## config.mk

```make
export PLATFORM = asap7
export DESIGN_NAME = fifo_ctrl
export DESIGN_NICKNAME = d
export VERILOG_FILES = /design/src/rtl/fifo_ctrl.sv
export SDC_FILE = /design/constraint.sdc
export NUM_CORES = 1
export LEC_CHECK = 0
export BUFFER_PORTS_ARGS = -buffer_cell BUFx2_ASAP7_75t_R
export CORE_MARGIN = 2
export CORE_UTILIZATION = 53
export CORNER = TC
export DETAILED_ROUTE_END_ITERATION = 16
export PLACE_DENSITY = 0.8
export SLEW_MARGIN = 20
export SYNTH_ARGS = -nofsm -noshare
export SYNTH_HDL_FRONTEND = slang
export SYNTH_SLANG_ARGS = --single-unit
```

## constraint.sdc

```tcl
# times in ps, capacitances in fF
create_clock -name clk -period 430 [get_ports clk]
set_input_delay 21.5 -clock clk [delete_from_list [all_inputs] [get_ports clk]]
set_output_delay 21.5 -clock clk [all_outputs]
set_load 5 [all_outputs]
```

## src/rtl/fifo_ctrl.sv

```systemverilog
// Pointer, occupancy and flag controller for the latch-based FIFO storage array.
// Drives row strobes/addresses into the bank; holds no data itself.
module fifo_ctrl #(
    parameter int unsigned DEPTH    = 8,
    parameter int unsigned ADDR_W   = 3,
    parameter int unsigned AF_LEVEL = 6,
    parameter int unsigned AE_LEVEL = 2
) (
    input  logic              clk,
    input  logic              rst,
    input  logic              clr,
    input  logic              wr_en,
    input  logic              rd_en,
    output logic              wr_strobe,
    output logic [ADDR_W-1:0] wr_addr,
    output logic [ADDR_W-1:0] rd_addr,
    output logic              rd_strobe,
    output logic              full,
    output logic              empty,
    output logic              almost_full,
    output logic              almost_empty,
    output logic [ADDR_W:0]   count,
    output logic              overflow,
    output logic              underflow
);

    localparam int unsigned CW = ADDR_W + 1;

    logic [CW-1:0] wr_ptr_q, wr_ptr_d;
    logic [CW-1:0] rd_ptr_q, rd_ptr_d;
    logic [CW-1:0] count_q, count_d;
    logic          full_q, full_d;
    logic          empty_q, empty_d;
    logic          af_q, af_d;
    logic          ae_q, ae_d;
    logic          ovf_q, ovf_d;
    logic          udf_q, udf_d;
    logic          wr_acc, rd_acc;

    // Full and empty are exclusive, so a simultaneous accept leaves count unchanged.
    always_comb begin
        wr_acc   = wr_en & ~full_q & ~clr;
        rd_acc   = rd_en & ~empty_q & ~clr;
        wr_ptr_d = wr_ptr_q;
        rd_ptr_d = rd_ptr_q;
        count_d  = count_q;
        ovf_d    = wr_en & full_q & ~clr;
        udf_d    = rd_en & empty_q & ~clr;
        if (clr) begin
            wr_ptr_d = '0;
            rd_ptr_d = '0;
            count_d  = '0;
        end else begin
            wr_ptr_d = wr_ptr_q + CW'(wr_acc);
            rd_ptr_d = rd_ptr_q + CW'(rd_acc);
            count_d  = count_q + CW'(wr_acc) - CW'(rd_acc);
        end
        full_d  = (count_d == CW'(DEPTH));
        empty_d = (count_d == '0);
        af_d    = (count_d >= CW'(AF_LEVEL));
        ae_d    = (count_d <= CW'(AE_LEVEL));
    end

    always_ff @(posedge clk or posedge rst) begin
        if (rst) begin
            wr_ptr_q <= '0;
            rd_ptr_q <= '0;
            count_q  <= '0;
            full_q   <= 1'b0;
            empty_q  <= 1'b1;
            af_q     <= 1'b0;
            ae_q     <= 1'b1;
            ovf_q    <= 1'b0;
            udf_q    <= 1'b0;
        end else begin
            wr_ptr_q <= wr_ptr_d;
            rd_ptr_q <= rd_ptr_d;
            count_q  <= count_d;
            full_q   <= full_d;
            empty_q  <= empty_d;
            af_q     <= af_d;
            ae_q     <= ae_d;
            ovf_q    <= ovf_d;
            udf_q    <= udf_d;
        end
    end

    // Strobes are also masked while rst is held so no row is touched during reset.
    assign wr_strobe    = wr_acc & ~rst;
    assign rd_strobe    = rd_acc & ~rst;
    assign wr_addr      = wr_ptr_q[ADDR_W-1:0];
    assign rd_addr      = rd_ptr_q[ADDR_W-1:0];
    assign full         = full_q;
    assign empty        = empty_q;
    assign almost_full  = af_q;
    assign almost_empty = ae_q;
    assign count        = count_q;
    assign overflow     = ovf_q;
    assign underflow    = udf_q;

endmodule

```

* After elaboration in Yosys (flattened, before gate mapping)
Cells that the tools add are included.
** Word-level totals
- Register bits after elaboration :: 18
- Input port bits :: 5
- Output and inout port bits :: 18
- Word-level logic and storage cells :: 34
** Cells by class
- $add $sub $neg :: 4
- $lt $le $gt $ge :: 2
- Equality and inequality tests :: 1
- Mux-type cells :: 3
- Bitwise operators :: 14
- Reductions and logical operators :: 1
** Operators by type and width (number)
- adder 4 x 1 -> 4 bit :: 3
- 2-to-1 mux 4 bit :: 3
- bitwise AND 1 bit :: 10
- equality test 4 bit, second input constant :: 1
- >= comparator 4 x 3 -> 1 bit, second input constant :: 1
- <= comparator 4 x 2 -> 1 bit, second input constant :: 1
- logical NOT 4 bit :: 1
- inverter 1 bit :: 4
- subtractor 4 x 1 -> 4 bit :: 1

* Depth between registers and ports, before layout
Gate-level depths: netlist of run 1.
- Depth after elaboration :: 7
- Mapped depth :: 8

* Worst setup path before layout of run 1
No wires, ideal clock.
- Kind :: reg2reg
- From :: reg full_q, in the netlist full
- To :: reg full_q, in the netlist full
- Library setup time :: 21.8 ps
- Data arrival time :: 317.2 ps
- Required time :: 408.2 ps
- Slack :: 90.9 ps
- Stages on the path, launching flop included :: 9
- Buffers on the path :: 0
- Cells stage by stage :: DFFASRHQNx1 > NAND2x2 > XNOR2x2 > AND3x1 > FAx1 > XNOR2x2 > XNOR2x2 > NAND2x1 > AND4x2
** On the way
- Longest elaborated chain between the ends :: 7
** Ends and longest elaborated chain
- start: declaration :: RTL line 32 : logic full_q, full_d;
- start signal: assignment :: RTL line 79 : full_q <= full_d;
- inverter 1 bit :: RTL line 42 : wr_acc = wr_en & ~full_q & ~clr;
- bitwise AND 1 bit (2 in series) :: RTL line 42
- adder 4 x 1 -> 4 bit :: RTL line 56 : count_d = count_q + CW'(wr_acc) - CW'(rd_acc);
- subtractor 4 x 1 -> 4 bit :: RTL line 56
- 2-to-1 mux 4 bit :: RTL line 49 : if (clr) begin
- equality test 4 bit :: RTL line 58 : full_d = (count_d == CW'(DEPTH));
- via full_d :: RTL line 32
The timed path passes the listed nets, and every way through them passes these cells.

* Final worst setup path of run 1
Ends and elaborated chain as after synthesis.

==> results of run 1 <==
registers in the layout (all words and copies together) (netlist names):
register / flops
count: 4
rd_ptr_q: 3
wr_ptr_q: 3
almost_empty: 1
almost_full: 1
empty: 1
full: 1
overflow: 1
underflow: 1
cells by family after synthesis:
family	share of synthesized area (%)
and+or+nand+nor	25.58
buffers and inverters	10.12
DFF	48.37
xor gates and xnor gates	8.953
AOI/OAI and AO/OA	5.000
adders and majority gates	1.628
other	0.3488
per-stage QoR:
step / cell area, µm² / utilization [%] / setup slack [ps]
detailed placement: 15.57 / 70.59 / 73.19
global route: 15.94 / 72.24 / 64.56
CTS: 15.94 / 72.24 / 73.13
floorplan: 13.19 / - / 90.92
global placement: 15.57 / 70.59 / 81.34
finish: 15.94 / 72.24 / 73.24
report_power, final:
part	switching, mW	internal, mW
logic	0.0489	0.0370
clock network	0.0123	0.00726
registers	0.0113	0.0466
timing repair:
item                                    in CTS  in global routing
endpoints found under the hold margin        2                  0
endpoints found under the setup margin       0                  0
hold buffers                                 2                  0
path summary, 6_finish.rpt:
path / start / slack (ps) / end / cells after the start
setup / recovery: full$_DFF_PP0_ / 73 / full$_DFF_PP0_ / 8
max in group asynchronous: rst / 355 / empty$_DFF_PP1_ / 2
hold / removal: rst / 10 / overflow$_DFF_PP0_ / 2
hold reg to reg: wr_ptr_q[1]$_DFF_PP0_ / 73 / wr_ptr_q[1]$_DFF_PP0_ / 2
setup reg to reg: full$_DFF_PP0_ / 73 / full$_DFF_PP0_ / 8
min in group clk: rd_en / 14 / underflow$_DFF_PP0_ / 3
worst max-delay path, cell delays in order, from the launching register on:
cell	delay, ps
DFFASRHQNx1	82
NAND2x2	34
XNOR2x2	45
AND3x1	22
FAx1	25
XNOR2x2	34
XNOR2x2	35
NAND2x1	23
AND4x2	42
cell usage in the layout (no fill, tap or decap):
cell type and instances:
AO21x2 1, NOR2x1 2, AND2x2 4, DFFASRHQNx1 16
INVx4 1, AND4x2 1, BUFx2 27, OR3x1 5
TIEHIx1 16, AO21x1 2, AND4x1 2, AND2x4 1
NAND2x2 1, XNOR2x2 7, AND3x1 9, OR2x2 2
OAI21x1 3, INVx1 22, NAND2x1 5, FAx1 1
AND5x1 2
final cells by class:
class                      instances  area (µm²)  area share [%]
sequential                        16       6.065           38.06
multi-input combinational         48       5.161           32.39
timing repair buffer              24       1.750           10.98
inverter                          23       1.050           6.587
tap                               34      0.9914           6.221
tie                               16      0.6998           4.392
clock buffer                       3      0.2187           1.372
metal layers:
metal | vias up | wire, µm | track usage (%)
M1 | 338 | - | -
M5 | 0 | 7 | 1.054
M3 | 73 | 103 | 6.688
M7 | - | 0 | 0
M6 | 0 | 0 | 0
M4 | 13 | 36 | 1.926
M2 | 448 | 80 | 7.954
==> metrics.cfg, run 1 <==
[run_status]
status = completed

[synthesis]
synth_cells = 90
ys_warn_count = 1
synth_top_area_share_pct = 48.37
synth_common_cells = INVx1 (22), DFFASRHQNx1 (16), AND3x1 (9)
synth_most_common_cell = INVx1
syn_avg_cell_area_um2 = 0.1393
synth_area_leaders = DFFASRHQNx1 (48%), XNOR2x2 (9.0%), INVx1 (7.7%)
yosysUniqueCellTypes = 22
seq_area_frac_synth_pct = 48.37
async_flop_share_pct = 100.0
ys_ff_latch = 16
yosys.area.top_type = DFFASRHQNx1
synth_area_um2 = 12.54
synth_flop_cell = DFFASRHQNx1

[floorplanning]
core_um2 = 22.06
initial_core_util_pct = 56.84
die_w_um = 8.863
fp.dieH_um = 8.863
num_rows = 17
ioPinCount = 23
dieArea_um2 = 78.55

[timing]
whs_ps = 10.01
tns_ps = 0
drv_slew = 0
slew_headroom_pct = 55.83
max_freq_mhz = 2803
rsz0062_at_grt = no
worstMarginPinSlew_ps = 141.3
setup_violations = 0
hold_viol_final = 0
fin_crit_ps = 356.8
finClkSkew_ps = 3.401
period_share_pct = 82.97

[clock_tree]
cts-resized-gates = 0
cts_buffer_depth = 2
cts-htree-levels = 1
cts_setup_buffers = 0
cts_inserted_buffers = 3
cts_root_buf = BUFx2
cts_tree = built
cts.sinks = 16
clock_latency_ps = 42
cts.clk_slew.worst_paths_ps = 26

[grt]
grt-ovfl-total = 0
grt_max_degree = 17
first_global_vias = 814
grt_pass1_wl_um = 369
gr-usage-all-layers_pct = 3.608

[cells_and_area]
fin_cells = 164
diodes = 0
final_nets = 138
nFillCells = 110
drive_gt1_share_pct = 34.62
syn2layout_area_growth_pct = 27.09

[detailed_routing]
wl_per_cell_um = 1.384
drt_iter0_markers = 24
drc_errors = 0
dr.pass1.iters = 4
vias_per_cell = 5.317
wl_um = 227
via_count = 872
drtAntennaViolNets = 0

[worst_setup_path]
cp.arrival_ps = 385
worstPathMaxFanout = 7
critPathKind = register to register
required_ps = 458
worstSetupEndpointType = register
worst_setup_path_start_kind = register

[pwr]
p_total_mw = 0.1634
p_leak_nw = 11.05
power_density_mw_per_mm2 = 10250
ir_drop_uv = 3273

[worst_hold_path]
min_path_type = input pin to asynchronous set/reset pin

[place]
place.gp.congestion = 0.5060
port_buffers = 22
dp_hpwl_um = 186.3
dp_cells = 159

[job]
maxCapViolations = 0

(Power assumes the default switching activity.)
==> inputs of run 2 (changes only) <==
- CORE_ASPECT_RATIO: default -> 1.5
- CORE_UTILIZATION: 53 -> 48
- PLACE_DENSITY: 0.8 -> 0.76
- clock period: 430 -> 290 ps (I/O delays scaled with it)
==> metrics.cfg, run 2 (synthesis results as in run 1) <==
[clock_tree]
cts_inserted_buffers = 3
clock_latency_ps = 44
cts_buffer_depth = 2
cts.clk_slew.worst_paths_ps = 28
cts.sinks = 16
cts-resized-gates = 0
cts-htree-levels = 1
cts_tree = built
cts_root_buf = BUFx2

[worst_setup_path]
critPathTopFamily = XOR/XNOR gates
worstSetupEndpointType = register
cp_slowest_stage_delay_ps = 74
critPathKind = register to register
worstPathMaxFanout = 5
worst_setup_path_start_kind = register
cp_common_cell = XNOR2x2
critical_path_buf_inv_count = 0
cp_slowest_cell = DFFASRHQNx1
cp.arrival_ps = 350
required_ps = 321
path_cells = NAND2x2 > XNOR2x2 > AND3x1 > FAx1 > XNOR2x2 > XNOR2x2 > NAND2x2 > AND4x2

[cells_and_area]
drive_gt1_share_pct = 40.43
seq_area_um2 = 6.065
most-common-layout-cells = BUFx2 (27), INVx1 (22), DFFASRHQNx1 (16), TIEHIx1 (16), BUFx3 (11)
post-route-util_pct = 70.75
final_common_cell = BUFx2
syn2layout_area_growth_pct = 37.56
final_nets = 149
diodes = 0
multi_input_area_um2 = 5.220
largest_reg_flops = 4
fin_cells = 185
stdcell_area_um2 = 17.25
nFillCells = 143

[timing]
period_share_pct = 110.0
hold_viol_final = 0
drv_slew = 0
max_freq_mhz = 3135
fin_crit_ps = 319.0
tns_ps = -100.4
slew_headroom_pct = 56.65
rsz0062_at_grt = yes
setup_slack_ps = -28.96
worstMarginPinSlew_ps = 138.7
finClkSkew_ps = 3.688
whs_ps = 0.4209
setup_violations = 5

[floorplanning]
ioPinCount = 23
fp.dieH_um = 10.26
die_w_um = 8.173
num_rows = 22
dieArea_um2 = 83.86
initial_core_util_pct = 51.44
core_um2 = 24.38

[detailed_routing]
dr.pass1.iters = 4
wl_per_cell_um = 1.427
vias_per_cell = 4.957
drt_iter0_markers = 13
drc_errors = 0
wl_m2_um = 81
dr_wl_m4_um = 28
via_count = 917
wl_um = 264
m3WireLength_um = 140
drtAntennaViolNets = 0

[place]
port_buffers = 22
place.gp.congestion = 0.5152
placed_cell_area_um2 = 16.80
dp_hpwl_um = 221.5
pre_cts_slack_ps = -27.27
dp_cells = 179

[pwr]
p_total_mw = 0.2673
seqPwrFrac_pct = 30.3
p_sw_mw = 0.1153
clkPwrFrac_pct = 11.4
ir_drop_uv = 5956
internal-power_mw = 0.1521
p_leak_nw = 12.60
power_density_mw_per_mm2 = 15500
swShare_pct = 43.11
combPwrFrac_pct = 58.3

[run_status]
violations = negative setup slack
status = finished, violations left

[job]
maxCapViolations = 0

[grt]
grt_pass1_wl_um = 418
grt_max_degree = 17
first_global_vias = 911
grt-ovfl-total = 0
gr-usage-all-layers_pct = 3.972

[worst_hold_path]
min_path_type = input pin to asynchronous set/reset pin

run 2: cell count changes in the layout (fill, tap and decap cells not counted), sizes merged:
cell | previous run | this run
BUF | 27 | 38
run 2: worst paths after layout:
kind,slack [ps],to,cells past startpoint,startpoint
max,-29,full$_DFF_PP0_,8,full$_DFF_PP0_
min,0.4,rd_ptr_q[0]$_DFF_PP0_,2,rst
max reg2reg,-29,full$_DFF_PP0_,8,full$_DFF_PP0_
min reg2reg,73,wr_ptr_q[1]$_DFF_PP0_,2,wr_ptr_q[1]$_DFF_PP0_
max in group asynchronous,224,empty$_DFF_PP1_,2,rst
min in group clk,4,underflow$_DFF_PP0_,3,rd_en
run 2: worst reg2reg max path, stage delays in order (launching register included):
cell         delay, ps
DFFASRHQNx1         74
NAND2x2             21
XNOR2x2             39
AND3x1              21
FAx1                24
XNOR2x2             34
XNOR2x2             39
NAND2x2             17
AND4x2              36
run 2: routing by layer:
metal	global-route usage, %	share of wire (%)
M2	6.778	31
M3	8.378	53
M4	2.081	11
M5	2.130	4.9
M6	0	0
M7	0	0
run 2: power by group through the flow:
stage	sequential (mW)	combinational, mW	clock (mW)
2_1_floorplan	0.0827	0.112	0
3_3_place_gp	0.0822	0.153	0
3_5_place_dp	0.0828	0.155	0
4_1_cts	0.0810	0.157	0.0306
5_1_grt	0.0818	0.163	0.0334
6_report	0.0809	0.156	0.0305
run 2: what timing repair did:
action	CTS	global route
endpoints found under the setup margin	5	5
hold buffers	2	0
setup buffers	1	0
hold endpoints to repair	2	0
run 2: cell type report:
class,count,area share (%)
Inverter,23,6.086
Clock buffer,3,1.268
Tap cell,44,7.439
Timing Repair Buffer,35,15.72
Tie cell,16,4.057
Multi-Input combinational cell,48,30.26
Sequential cell,16,35.16
==> inputs of run 3 (changes only) <==
- CORE_ASPECT_RATIO: 1.5 -> default
- CORE_UTILIZATION: 48 -> 57
- PLACE_DENSITY: 0.76 -> 0.84
- clock period: 290 -> 370 ps (I/O delays scaled with it)
==> metrics.cfg, run 3 (synthesis results as in run 1) <==
[cells_and_area]
most-common-layout-cells = BUFx2 (27), INVx1 (22), DFFASRHQNx1 (16), TIEHIx1 (16), AND3x1 (9)
diodes = 0
final_nets = 141
drive_gt1_share_pct = 36.09
seq_area_um2 = 6.065
multi_input_area_um2 = 5.161
largest_reg_flops = 4
final_common_cell = BUFx2
syn2layout_area_growth_pct = 28.72
nFillCells = 93

[worst_setup_path]
critPathKind = register to register
cp_slowest_cell = DFFASRHQNx1
cp_common_cell = XNOR2x2
critical_path_buf_inv_count = 0
required_ps = 399
cp_slowest_stage_delay_ps = 74
worstPathMaxFanout = 7
cp.arrival_ps = 372
critPathTopFamily = simple AND/OR/NAND/NOR gates
worst_setup_path_start_kind = register
path_cells = NAND2x2 > XNOR2x2 > AND3x1 > FAx1 > XNOR2x2 > XNOR2x2 > NAND2x1 > AND4x2
worstSetupEndpointType = register

[detailed_routing]
m3WireLength_um = 124
wl_m2_um = 84
via_count = 886
drtAntennaViolNets = 0
dr_wl_m4_um = 24
wl_um = 250
vias_per_cell = 5.370
dr.pass1.iters = 2
drt_iter0_markers = 17
drc_errors = 0
wl_per_cell_um = 1.515

[clock_tree]
cts.clk_slew.worst_paths_ps = 26
cts.sinks = 16
cts-resized-gates = 0
cts_tree = built
clock_latency_ps = 43
cts_inserted_buffers = 3
cts_root_buf = BUFx2
cts_buffer_depth = 2
cts-htree-levels = 1

[grt]
gr-usage-all-layers_pct = 4.265
grt_pass1_wl_um = 409
grt-ovfl-total = 0
grt_max_degree = 17
first_global_vias = 879

[pwr]
swShare_pct = 44.23
combPwrFrac_pct = 54.8
seqPwrFrac_pct = 33.2
internal-power_mw = 0.1082
p_leak_nw = 11.47
p_sw_mw = 0.08584
power_density_mw_per_mm2 = 12020
ir_drop_uv = 3938
clkPwrFrac_pct = 12.0

[timing]
fin_crit_ps = 342.9
rsz0062_at_grt = no
slew_headroom_pct = 57.65
hold_viol_final = 0
tns_ps = 0
setup_violations = 0
drv_slew = 0
whs_ps = 5.047
finClkSkew_ps = 3.419
max_freq_mhz = 2916
period_share_pct = 92.69
worstMarginPinSlew_ps = 135.5

[floorplanning]
initial_core_util_pct = 63.24
dieArea_um2 = 75.52
fp.dieH_um = 8.690
num_rows = 16
core_um2 = 19.83
ioPinCount = 23
die_w_um = 8.690

[worst_hold_path]
min_path_type = input pin to asynchronous set/reset pin

[place]
place.gp.congestion = 0.5088
port_buffers = 22
dp_hpwl_um = 207.8

[run_status]
status = completed

[job]
maxCapViolations = 0

[run 3: cell count changes in the layout (fill, tap and decap cells not counted)]
cell | before | now
BUFx3 | 11 | 3
NAND2x1 | 4 | 5
NAND2x2 | 2 | 1
[run 3: repair_timing]
item	in CTS	in global routing
setup buffers	0	0
endpoints found under the hold margin	2	0
hold buffers	2	0
[run 3: routing by layer]
metal	share of wire (%)	global-route usage, %	vias to the layer above
M7	0	0	-
M6	0	0	0
M5	6.4	2.101	0
M4	9.6	1.809	17
M3	50	8.963	62
M2	34	7.891	463
M1	-	-	344
[run 3: worst paths after layout]
| check | end | cells after the start | slack [ps] | startpoint |
|---|---|---|---|---|
| max in group asynchronous | empty$_DFF_PP1_ | 2 | 301 | rst |
| setup reg to reg | full$_DFF_PP0_ | 8 | 27 | full$_DFF_PP0_ |
| min in group clk | underflow$_DFF_PP0_ | 3 | 9 | rd_en |
| hold reg to reg | wr_ptr_q[1]$_DFF_PP0_ | 2 | 79 | wr_ptr_q[1]$_DFF_PP0_ |
| setup / recovery | full$_DFF_PP0_ | 8 | 27 | full$_DFF_PP0_ |
| hold / removal | rd_ptr_q[1]$_DFF_PP0_ | 2 | 5 | rst |
[run 3: power groups by stage]
stage | Combinational [mW] | Sequential, mW | Clock, mW
6_report | 0.106 | 0.0645 | 0.0233
5_1_grt | 0.111 | 0.0653 | 0.0259
4_1_cts | 0.107 | 0.0646 | 0.0233
3_5_place_dp | 0.106 | 0.0659 | 0
3_3_place_gp | 0.105 | 0.0654 | 0
2_1_floorplan | 0.0860 | 0.0648 | 0
[run 3: layout make-up]
class | count | share of cell area [%]
inverter | 23 | 6.504
tie | 16 | 4.336
tap | 32 | 5.781
clock buffer | 3 | 1.355
sequential | 16 | 37.58
multi-input combinational | 48 | 31.98
timing repair buffer | 27 | 12.47
[run 3: stage by stage]
stage | total power [mW] | area [µm²] | utilization, % | std cells | setup slack (ps)
floorplan | 0.1507 | 13.19 | - | 105 | 30.92
global placement | 0.1704 | 15.78 | 79.56 | 160 | 34.65
detailed placement | 0.1720 | 15.78 | 79.56 | 160 | 28.22
CTS | 0.1948 | 16.14 | 81.40 | 165 | 27.28
global route | 0.2021 | 16.14 | 81.40 | 165 | 19.21
finish | 0.1941 | 16.14 | 81.40 | 165 | 27.06
